### src/rtl/except_pipe.sv
// except_pipe: carries exception packs ID->EX->MEM->WB, merges MEM faults, runs the WB trap handshake and flush
module except_pipe #(
  parameter int XLEN = 64
) (
  input  logic            clk,
  input  logic            rstn,
  input  logic            id_valid_i,
  input  logic            id_except_i,
  input  logic [XLEN-1:0] id_epc_i,
  input  logic [XLEN-1:0] id_ecause_i,
  input  logic [XLEN-1:0] id_etval_i,
  input  logic            stall_i,
  input  logic            mem_except_i,
  input  logic [XLEN-1:0] mem_ecause_i,
  input  logic [XLEN-1:0] mem_etval_i,
  output logic            trap_req_o,
  output logic [XLEN-1:0] trap_epc_o,
  output logic [XLEN-1:0] trap_ecause_o,
  output logic [XLEN-1:0] trap_etval_o,
  input  logic            trap_ack_i,
  output logic            stall_o,
  output logic            flush_o
);
  typedef enum logic [1:0] {IDLE, REQ, FLUSH} state_t;
  state_t state;
  logic e_v, e_x, m_v, m_x, w_v, w_x;
  logic [XLEN-1:0] e_epc, e_cause, e_tval, m_epc, m_cause, m_tval, w_epc, w_cause, w_tval;
  logic adv, mem_hit;
  logic [XLEN-1:0] mg_cause, mg_tval;
  assign adv = !stall_i && !stall_o;
  // an older decode-stage exception wins over a memory fault
  assign mem_hit  = m_v && !m_x && mem_except_i;
  assign mg_cause = mem_hit ? mem_ecause_i : m_cause;
  assign mg_tval  = mem_hit ? mem_etval_i : m_tval;
  always_ff @(posedge clk or negedge rstn) begin
    if (!rstn) begin
      {e_v, e_x, m_v, m_x, w_v, w_x} <= '0;
      {e_epc, e_cause, e_tval} <= '0;
      {m_epc, m_cause, m_tval} <= '0;
      {w_epc, w_cause, w_tval} <= '0;
    end else if (flush_o) begin
      {e_v, e_x, m_v, m_x, w_v, w_x} <= '0;
    end else if (adv) begin
      {e_v, e_x, e_epc, e_cause, e_tval} <= {id_valid_i, id_except_i, id_epc_i, id_ecause_i, id_etval_i};
      {m_v, m_x, m_epc, m_cause, m_tval} <= {e_v, e_x, e_epc, e_cause, e_tval};
      {w_v, w_x, w_epc, w_cause, w_tval} <= {m_v, m_x | mem_hit, m_epc, mg_cause, mg_tval};
    end
  end
  // trap fields are captured on entry to REQ so they stay stable while W keeps moving for that one edge
  always_ff @(posedge clk or negedge rstn) begin
    if (!rstn) begin
      state <= IDLE;
      {trap_req_o, stall_o, flush_o} <= '0;
      {trap_epc_o, trap_ecause_o, trap_etval_o} <= '0;
    end else begin
      case (state)
        IDLE: if (w_v && w_x) begin
          state <= REQ;
          {trap_req_o, stall_o} <= 2'b11;
          {trap_epc_o, trap_ecause_o, trap_etval_o} <= {w_epc, w_cause, w_tval};
        end
        REQ: if (trap_ack_i) begin
          state <= FLUSH;
          {trap_req_o, stall_o, flush_o} <= 3'b001;
          {trap_epc_o, trap_ecause_o, trap_etval_o} <= '0;
        end
        FLUSH: begin
          state   <= IDLE;
          flush_o <= 1'b0;
        end
        default: begin
          state <= IDLE;
          {trap_req_o, stall_o, flush_o} <= '0;
        end
      endcase
    end
  end
endmodule

### config.mk
export PLATFORM = ihp-sg13g2
export DESIGN_NAME = except_pipe
export DESIGN_NICKNAME = d
export VERILOG_FILES = /design/src/rtl/except_pipe.sv
export SDC_FILE = /design/constraint.sdc
export NUM_CORES = 1
export LEC_CHECK = 0
export BUFFER_PORTS_ARGS = -buffer_cell sg13g2_buf_2
export CAP_MARGIN = 30
export CORE_ASPECT_RATIO = 1.4
export CORE_UTILIZATION = 30
export CTS_BUF_LIST = sg13g2_buf_16
export CTS_CLUSTER_DIAMETER = 80
export DETAILED_ROUTE_END_ITERATION = 10
export GPL_ROUTABILITY_DRIVEN = 0
export GPL_TIMING_DRIVEN = 0
export PLACE_DENSITY = 0.45
export RECOVER_POWER = 50
export SLEW_MARGIN = 30
export SYNTH_ARGS = -nofsm -noshare
export SYNTH_HDL_FRONTEND = slang
export SYNTH_SLANG_ARGS = --single-unit
### constraint.sdc
create_clock -name clk -period 1.4 [get_ports clk]
set_input_delay 0.14 -clock clk [delete_from_list [all_inputs] [get_ports clk]]
set_output_delay 0.14 -clock clk [all_outputs]
set_load 0.01 [all_outputs]
-- Yosys cells after proc, flatten, opt, wreduce, memory -nomap -nowiden
Index checks and enable logic that the tools add are counted.
- bits in registers: 778
- output and inout port bits: 195
- word-level logic and storage cells: 73
- equal/unequal tests: 4
- multiplexer cells: 29
- bitwise logic cells: 4
- reductions and logical operators: 15
- operator list (operator ; count):
    $mux W64 ; 6
    $pmux W64 S2 ; 3
    $mux W1 ; 15
    $reduce_and A2 Y1 ; 3
    $reduce_and A3 Y1 ; 2
    $logic_and A1 B1 Y1 ; 4
    $mux W2 ; 2
    $ne A2 B2 Y1 const B ; 2
    $pmux W2 S2 ; 1
    $reduce_bool A2 Y1 ; 2
    $logic_not A1 Y1 ; 3
    $not A1 Y1 ; 3
    $pmux W1 S3 ; 1
    $eq A2 B1 Y1 const B ; 1
    $eq A2 B2 Y1 const B ; 1
    $logic_not A2 Y1 ; 1
    $pmux W1 S2 ; 1
    $or A1 B1 Y1 ; 1

-- Longest topological paths before layout
Gate-level depths: netlist of run 1.
- word-level depth: 6
- gate-level depth with buffers: 8

-- Worst setup path before layout of run 1
OpenSTA, ideal clock, no wires.
- path type: reg-to-reg
- start point: reg stall_o
- end point: reg m_epc[11]
- setup time: 0.122 ns
- data arrival time: 0.935 ns
- data required time: 1.278 ns
- setup slack: 0.343 ns
- cell stages (with the launch flop): 9
- path buffers: 5
- period minus slack after synthesis: 1.057 ns
- cells stage by stage: dfrbpq_1 > or2_1 > buf_4 > nor2_2 > buf_8 > buf_16 > buf_16 > buf_8 > mux2_1
- word-level cells in the longest chain between the ends: 3
- RTL lines (element ; line ; source):
    start, declared ; 21 ; output logic stall_o,
    start signal, assigned ; 53 ; {trap_req_o, stall_o, flush_o} <= '0;
    start signal, assigned ; 59 ; {trap_req_o, stall_o} <= 2'b11;
    start signal, assigned ; 64 ; {trap_req_o, stall_o, flush_o} <= 3'b001;
    $logic_not A1 Y1 ; 30 ; assign adv = !stall_i && !stall_o;
    $logic_and A1 B1 Y1 ; 30 ;
    $reduce_and A2 Y1 (no line) ; - ;
    end signal, assigned ; 45 ; {m_v, m_x, m_epc, m_cause, m_tval} <= {e_v, e_x, e_epc, e_cause, e_tval};
    end, declared ; 27 ; logic [XLEN-1:0] e_epc, e_cause, e_tval, m_epc, m_cause, m_tval, w_epc, w_cause, w_tval;
No other way between the ends.
A chain may end at the register's enable or synchronous reset.

==> flow_summary.toml, run 1 <==
[power_and_ir_drop]
comb_power_share = 0.076
p_int_uw = 53100
seqPwrFrac = 0.601
netSwitchingPower_uw = 9850
clkPwrFrac = 0.324
ir_drop_mv = 21.8
p_leak_uw = 8.02
powerDensity_nw_per_um2 = 801
total_power_uw = 63000
swShare = 0.156

[layout]
final_cell_count_no_fill = 3508
fillers = 11366
area_delta_synth_final_pct = 33.0
area.sequential_um2 = 38100
diodes = 0
multiInputGateArea_um2 = 17500
layout-drive-gt1-share = 0.270
layout.nets = 3816

[logic_synthesis]
ys_seq_elements = 778
syn-num-nets = 2571
ys_seq_area_frac = 0.645
synth_area_leader_cell = "dfrbpq_1"
synthDistinctLibCells = 18
yosys-top-cells-area = "dfrbpq_1 64%, mux2_1 22%, a21o_1 4.1%, buf_8 3.0%, nor3_1 3.0%"
netlist_instances = 2244
yosys_warnings = 1
syn_area_per_cell_um2 = 26.3
synth_top_area_share = 0.645
syn_area_um2 = 59100

[hold_path]
min_from = "mem_etval_i[8]"
hold_depth = 3
hold_class = "input port to flop"
min_to = "w_tval[8]"

[floorplan]
die_x_um = 410
dieArea_um2 = 230000
die_h_um = 560
start_util = 0.302
fp.coreArea_um2 = 196000
num_rows = 138
design.portCount = 522
tap_cells = 0

[clock_network]
insertion_delay_ps = 400
htreeDepth = 4
clock-sinks = 778
cts_root_buffer = "buf_16"
tritoncts = "done"
numCtsBuffers = 117
cts.clk_slew.worst_paths_ps = 30
clk_path_buf_depth = 3

[global_route]
grt_overflow = 0
grt_pass1_vias = 23603
grt_max_degree = 17
grtUsageTotal = 0.0792
antenna_found_initial = 5
grt_pass1_wl_mm = 202

[sta]
tns_ps = 0
relSlewSlack = 0.888
fin_skew_ps = 45.0
slew_violations = 0
holdWs_ps = 139
setup-violations-final = 0
fin_crit_sh = 0.975
finalHoldViolCount = 0
drv_fanout = 1
max_slew.worst_pin.slew_ps = 282
rsz0062_at_grt = "yes"
post-route-min-period_ps = 1360
max_freq_ghz = 0.733

[detailed_routing]
antenna_left = 0
drt-pass1-iter-count = 4
drt_iter0_markers = 814
via_per_inst = 5.91
drt-total-wl_mm = 143
vias = 20719
wire_per_inst_um = 40.7
route.detailed.drc = 0

[worst_setup_path]
critPathArrivalTime_ps = 1530
reg2reg_slack_ps = 80
crit_family = "buffers and inverters"
required_ps = 1570
cp_max_fo = 8
cpMostUsedCell = "buf_1"
cp_slowest_cell = "buf_1"
r2r-end = "w_epc[32]"
end_kind = "asynchronous set/reset pin"
crit_path_max_incr_delay_ps = 270
worstSetupPathType = "input port to asynchronous set/reset pin"
cp_cell_sequence = "buf_2 -> buf_1 -> buf_2 -> buf_1 -> buf_1 -> buf_1"
start_kind = "input port"
ff2ff_path_depth = 8
crit_buf_inv = 6
r2r_start = "stall_o"

[place]
dpl.hpwl_mm = 113
place_inst = 3033
portBuffers = 521

[status]
status = "finished, violations left"
violations = "fanout limit"

[run]
maxCapViolCount = 0
[Yosys cell counts]
cell and instances:
a21o_1 193, a21oi_1 10, buf_1 23, buf_16 4, buf_2 24, buf_4 25
buf_8 75, dfrbpq_1 778, inv_1 194, mux2_1 704, nand2_1 11, nand2b_1 1
nand3b_1 3, nor2_1 2, nor2_2 1, nor3_1 193, o21ai_1 1, or2_1 2
[power by group through the flow]
stage                     logic [uW]  clock network [uW]  registers, uW
final                           4780               20400          37800
after global routing            5270               21500          38200
after CTS                       4790               20700          37900
after detailed placement        4170                   0          38100
after global placement          3990                   0          39100
after floorplan                 3070                   0          37500
[per-stage QoR]
step / cell area (um2) / utilization / setup WS [ps]
floorplan: 59100 / - / 343
global placement: 63800 / 0.326 / -8710
detailed placement: 65800 / 0.336 / -779
CTS: 77200 / 0.395 / 0.642
global route: 78600 / 0.402 / -63.3
finish: 78600 / 0.402 / 35.3
[repair_timing]
action | in CTS | in global routing
setup buffers | 0 | 12
endpoints found under the setup margin | 652 | 261
endpoints found under the hold margin | 319 | 7
hold buffers | 316 | 7
gates resized for setup | 114 | 137
pin swaps | 0 | 49
[per-layer routing]
metal	share of wire	routed length [um]	GRT usage	vias to the layer above
Metal5	0.00050	72	0	-
Metal3	0.48	68900	0.139	143
Metal4	0.0062	891	0.000180	8
Metal1	-	-	-	10932
Metal2	0.51	72900	0.180	9636
[worst max path at each step]
stage / slack (ps) / depth (start not counted) / to / from
floorplan: 340 / 8 / m_epc[11] / stall_o
global placement: -8710 / 1 / w_cause[12] / rstn
detailed placement: -780 / 9 / trap_ecause_o[43] / state[1]
CTS: 0.6 / 8 / trap_epc_o[23] / state[1]
global route: -60 / 9 / trap_epc_o[47] / state[0]
finish: 40 / 6 / w_tval[22] / rstn
[sequential cells by signal, indices dropped and copies added, names as in the netlist, 2 cells and up]
| register | flops |
|---|---|
| e_cause | 64 |
| e_epc | 64 |
| e_tval | 64 |
| m_cause | 64 |
| m_epc | 64 |
| m_tval | 64 |
| state | 2 |
| trap_ecause_o | 64 |
| trap_epc_o | 64 |
| trap_etval_o | 64 |
| w_cause | 64 |
| w_epc | 64 |
| w_tval | 64 |
[cells in the final DEF, fill, tap and decap left out]
cell type	instances
dfrbpq_1	776
mux2_1	704
buf_2	615
dlygate4sd3_1	323
inv_1	198
a21o_1	193
buf_1	182
buf_16	156
nor3_1	154
buf_8	79
buf_4	52
nor3_2	39
nand2_1	11
a21oi_1	10
nand3b_1	3
inv_4	3
or2_1	2
nor2_1	2
dfrbpq_2	2
nor2_2	1
nand2b_1	1
o21ai_1	1
inv_2	1
[worst register-to-register path: cells and delay by family, from the launching register on]
| kind | cells | stage delay, ps |
|---|---|---|
| buf+inv | 5 | 650 |
| flops | 1 | 180 |
| simple gates | 2 | 180 |
| mux | 1 | 210 |
[cell type report]
cell class / instances / area share
flip-flops and latches: 778 / 0.485
plain buffers: 151 / 0.0374
clock buffers: 130 / 0.0750
repair buffers: 1126 / 0.166
multi-input cells: 1121 / 0.223
clock inverters: 8 / 0.000785
inverters: 194 / 0.0134
[logic make-up after synthesis]
family / after synthesis / share of synthesized area
AND/OR/NAND/NOR: 213 / 0.0325
buffers and inverters: 345 / 0.0635
flip-flops: 778 / 0.645
AO/OA/AOI/OAI: 204 / 0.0432
multiplexers: 704 / 0.216
Power figures use the tool's default switching activity.
==> inputs of run 2 (changes only) <==
--- a/config.mk
+++ b/config.mk
@@ -5,16 +5,16 @@
 export SDC_FILE = /design/constraint.sdc
 export NUM_CORES = 1
 export LEC_CHECK = 0
-export BUFFER_PORTS_ARGS = -buffer_cell sg13g2_buf_2
 export CAP_MARGIN = 30
 export CORE_ASPECT_RATIO = 1.4
 export CORE_UTILIZATION = 30
 export CTS_BUF_LIST = sg13g2_buf_16
 export CTS_CLUSTER_DIAMETER = 80
 export DETAILED_ROUTE_END_ITERATION = 10
+export DONT_BUFFER_PORTS = 1
 export GPL_ROUTABILITY_DRIVEN = 0
 export GPL_TIMING_DRIVEN = 0
-export PLACE_DENSITY = 0.45
+export PLACE_DENSITY = 0.42
 export RECOVER_POWER = 50
 export SLEW_MARGIN = 30
 export SYNTH_ARGS = -nofsm -noshare
==> flow_summary.toml, run 2 (synthesized netlist as in run 1, its figures left out) <==
[status]
status = "finished, violations left"
violations = "hold timing, fanout limit"

[power_and_ir_drop]
powerDensity_nw_per_um2 = 857
p_leak_uw = 8.30
ir_drop_mv = 16.1

[sta]
fin_ws_ps = 42.7
max_slew.worst_pin.slew_ps = 338
finalHoldViolCount = 51
relSlewSlack = 0.865
fin_crit_sh = 0.970
tns_ps = 0
fin_skew_ps = 11.0
slew_violations = 0
holdWs_ps = -117
post-route-min-period_ps = 1360
setup-violations-final = 0
drv_fanout = 2
max_freq_ghz = 0.737

[floorplan]
fp.coreArea_um2 = 196000
die_h_um = 560
design.portCount = 522
tap_cells = 0
die_x_um = 410
dieArea_um2 = 230000
start_util = 0.302
num_rows = 138

[place]
dpl.hpwl_mm = 101
place_inst = 2378
portBuffers = 0
place_area_um2 = 60100
detailedPlace.worstSlack_ps = -832

[layout]
fillers = 11544
layout_common_cells = "775 x dfrbpq_1, 704 x mux2_1, 328 x dlygate4sd3_1, 198 x inv_1, 192 x a21o_1"
layout.nets = 3249
finalInstanceArea_um2 = 73100
layout-drive-gt1-share = 0.139
area_delta_synth_final_pct = 23.6
mostFrequentLayoutCell = "dfrbpq_1"
final_cell_count_no_fill = 2944

[detailed_routing]
drt_iter0_markers = 862
drt-pass1-iter-count = 5
route.detailed.drc = 0
drt-total-wl_mm = 139
wire_per_inst_um = 47.1
vias = 18790
via_per_inst = 6.38
antenna_left = 0

[run]
maxCapViolCount = 0

[clock_network]
clock-sinks = 778
htreeDepth = 4
cts.clk_slew.worst_paths_ps = 30
clk_path_buf_depth = 3
cts_root_buffer = "buf_16"
numCtsBuffers = 118
tritoncts = "done"
insertion_delay_ps = 380
ctsHoldBuffers = 328

[global_route]
grt_pass1_wl_mm = 186
grt_max_degree = 276
grtUsageTotal = 0.0743
grt_pass1_vias = 20452
grt_overflow = 0
antenna_found_initial = 5

[worst_setup_path]
worstSetupStartpoint = "stall_o"
end_kind = "flop"
r2r_start = "stall_o"
required_ps = 1650
start_kind = "flop"
crit_path_max_incr_delay_ps = 230
cp_max_fo = 8
cp_cell_sequence = "or2_2 -> nor2_2 -> buf_8 -> buf_8 -> buf_8 -> buf_1 -> mux2_1"
critPathArrivalTime_ps = 1610
cp_slowest_cell = "dfrbpq_2"
ff2ff_path_depth = 7
worstSetupPathType = "flop to flop"
reg2reg_slack_ps = 40
cpMostUsedCell = "buf_8"
critPathCapture = "m_cause[1]"
r2r-end = "m_cause[1]"

[hold_path]
hold_class = "input port to asynchronous set/reset pin"
## run 2: cell types whose count changed in the layout (fill, tap and decap cells not counted), sizes merged
cell,delta
buf,-572
inv,+1
antennanp,+2
dlygate4sd3,+5
## run 2: what timing repair did
action	4_1_cts	5_1_grt
endpoints found under the setup margin	862	636
setup buffers	0	5
pin swaps	0	3
endpoints found under the hold margin	387	16
resized for setup	122	102
## run 2: power by group
| group | switching (uW) | internal (uW) |
|---|---|---|
| Combinational | 1170 | 3130 |
| Sequential | 1520 | 36300 |
| Clock | 6960 | 13600 |
| Total | 9650 | 53000 |
## run 2: critical path: cells and delay by family (launching register included)
kind	cells	cell delay, ps
multiplexers	1	210
flip-flops	1	230
buffers and inverters	4	520
AND/OR/NAND/NOR	2	260
## run 2: worst min-delay path by stage
| stage | endpoint | slack, ps | startpoint | cells past startpoint |
|---|---|---|---|---|
| final | m_epc[37] | -120 | rstn | 0 |
| after global routing | m_epc[38] | -130 | rstn | 0 |
| after CTS | m_epc[37] | -150 | rstn | 0 |
| after detailed placement | e_v | 260 | id_valid_i | 2 |
| after global placement | e_x | 260 | id_except_i | 2 |
| after floorplan | e_cause[0] | 240 | rstn | 0 |
## run 2: cell type report
type	count	area, um2	area share
sequential	778	38100	0.522
multi-input combinational	1121	17300	0.236
timing repair buffer	560	7850	0.107
clock buffer	131	5940	0.0813
buffer	149	2780	0.0381
inverter	194	1060	0.0144
clock inverter	9	68.9	0.000943
antenna	2	10.9	0.000149
## run 2: metal layers
layer	GRT usage	vias up	wire [um]
Metal1	-	9812	-
Metal2	0.169	8809	69800
Metal3	0.131	161	67400
Metal4	0	8	1380
Metal5	0	-	57
## run 2: per-stage QoR
| step | hold slack [ps] | power, uW | util |
|---|---|---|---|
| 2_1_floorplan | 237 | 40500 | - |
| 3_3_place_gp | 255 | 41500 | 0.302 |
| 3_5_place_dp | 257 | 41700 | 0.307 |
| 4_1_cts | -147 | 63000 | 0.368 |
| 5_1_grt | -132 | 64600 | 0.374 |
| 6_report | -117 | 62700 | 0.374 |
==> inputs of run 3 (changes only) <==
--- a/config.mk
+++ b/config.mk
@@ -15,7 +15,7 @@
 export GPL_ROUTABILITY_DRIVEN = 0
 export GPL_TIMING_DRIVEN = 0
 export PLACE_DENSITY = 0.42
-export RECOVER_POWER = 50
+export RECOVER_POWER = 25
 export SLEW_MARGIN = 30
 export SYNTH_ARGS = -nofsm -noshare
 export SYNTH_HDL_FRONTEND = slang
==> flow_summary.toml, run 3 (synthesized netlist as in run 1, its figures left out) <==
[status]
status = "finished, violations left"
violations = "hold timing, fanout limit"

[sta]
max_freq_ghz = 0.732
relSlewSlack = 0.858
holdWs_ps = -116
fin_ws_ps = 33.7
fin_skew_ps = 10.2
finalHoldViolCount = 51
fin_crit_sh = 0.976
drv_fanout = 2
post-route-min-period_ps = 1370
setup-violations-final = 0
max_slew.worst_pin.slew_ps = 357
slew_violations = 0
tns_ps = 0

[worst_setup_path]
ff2ff_path_depth = 7
r2r_start = "stall_o"
end_kind = "flop"
reg2reg_slack_ps = 30
critPathArrivalTime_ps = 1620
worstSetupPathType = "flop to flop"
required_ps = 1650
start_kind = "flop"
r2r-end = "m_cause[1]"
cp_max_fo = 8

[clock_network]
cts_root_buffer = "buf_16"
cts.clk_slew.worst_paths_ps = 30
insertion_delay_ps = 380
clk_path_buf_depth = 3
clock-sinks = 778
tritoncts = "done"
numCtsBuffers = 118
ctsHoldBuffers = 328
htreeDepth = 4

[floorplan]
die_h_um = 560
design.portCount = 522
dieArea_um2 = 230000
start_util = 0.302
fp.coreArea_um2 = 196000
die_x_um = 410
tap_cells = 0
num_rows = 138

[layout]
layout_common_cells = "775 x dfrbpq_1, 704 x mux2_1, 328 x dlygate4sd3_1, 198 x inv_1, 192 x a21o_1"
layout.nets = 3249
area_delta_synth_final_pct = 23.6
post-route-util = 0.374
layout-drive-gt1-share = 0.140
mostFrequentLayoutCell = "dfrbpq_1"
final_cell_count_no_fill = 2943

[power_and_ir_drop]
clkPwrFrac = 0.328
powerDensity_nw_per_um2 = 857
comb_power_share = 0.069
seqPwrFrac = 0.603
ir_drop_mv = 16.1
p_int_uw = 53000
swShare = 0.154
netSwitchingPower_uw = 9640
p_leak_uw = 8.30

[detailed_routing]
via_per_inst = 6.39
wl_metal3_mm = 67.4
route.detailed.drc = 0
wl_metal2_mm = 69.7
dr_wl_metal4_mm = 1.46
drt-pass1-iter-count = 5
antenna_left = 0
drt_iter0_markers = 883
vias = 18794
wire_per_inst_um = 47.1
drt-total-wl_mm = 139
highest_layer = "Metal5"

[hold_path]
hold_class = "input port to asynchronous set/reset pin"

[global_route]
antenna_found_initial = 5
grt_pass1_vias = 20452
grt_overflow = 0
grt_max_degree = 276
grtUsageTotal = 0.0743
grt_pass1_wl_mm = 186

[place]
place_inst = 2378
portBuffers = 0
detailedPlace.worstSlack_ps = -832
dpl.hpwl_mm = 101

[run]
maxCapViolCount = 0
==> run 3: layout make-up <==
type | instances | area (um2)
antenna | 1 | 5.44
buffer | 149 | 2790
clock buffer | 131 | 5940
clock inverter | 9 | 68.9
fill | 11543 | 122000
inverter | 194 | 1060
multi-input combinational | 1121 | 17300
sequential | 778 | 38100
timing repair buffer | 560 | 7850
==> run 3: stage by stage <==
| stage | total power, uW | area, um2 |
|---|---|---|
| floorplan | 40500 | 59100 |
| global placement | 41500 | 59100 |
| detailed placement | 41700 | 60100 |
| CTS | 63000 | 71900 |
| global route | 64600 | 73100 |
| finish | 62700 | 73100 |
==> run 3: routing by layer <==
layer / vias to the layer above / track usage
Metal1: 9811 / -
Metal4: 8 / 0
Metal2: 8817 / 0.169
Metal3: 158 / 0.131
Metal5: - / 0
==> run 3: power by group through the flow <==
stage | Sequential, uW | Clock, uW | Combinational [uW]
6_report | 37800 | 20600 | 4290
5_1_grt | 38200 | 21700 | 4740
4_1_cts | 37900 | 20800 | 4230
3_5_place_dp | 38200 | 0 | 3570
3_3_place_gp | 38200 | 0 | 3310
2_1_floorplan | 37500 | 0 | 3070
==> run 3: repair_timing <==
action                     CTS  global route
resized for setup          122           102
pin swaps                    0             3
cloned                       0             0
hold endpoints to repair   387            16
setup buffers                0             5
setup endpoints to repair  862           636
==> run 3: worst max-delay path, stage by stage, from the launching register on <==
cell and delay [ps]:
dfrbpq_2 230, or2_2 180, nor2_2 80, buf_8 100
buf_8 110, buf_8 90, buf_1 230, mux2_1 220
==> run 3: worst max-delay path by stage <==
| stage | startpoint | end | slack, ps |
|---|---|---|---|
| floorplan | stall_o | m_epc[11] | 340 |
| global placement | rstn | w_cause[10] | -1290 |
| detailed placement | state[1] | trap_etval_o[14] | -830 |
| CTS | state[1] | trap_epc_o[5] | 0.4 |
| global route | m_v | w_tval[58] | -20 |
| finish | stall_o | m_cause[1] | 30 |
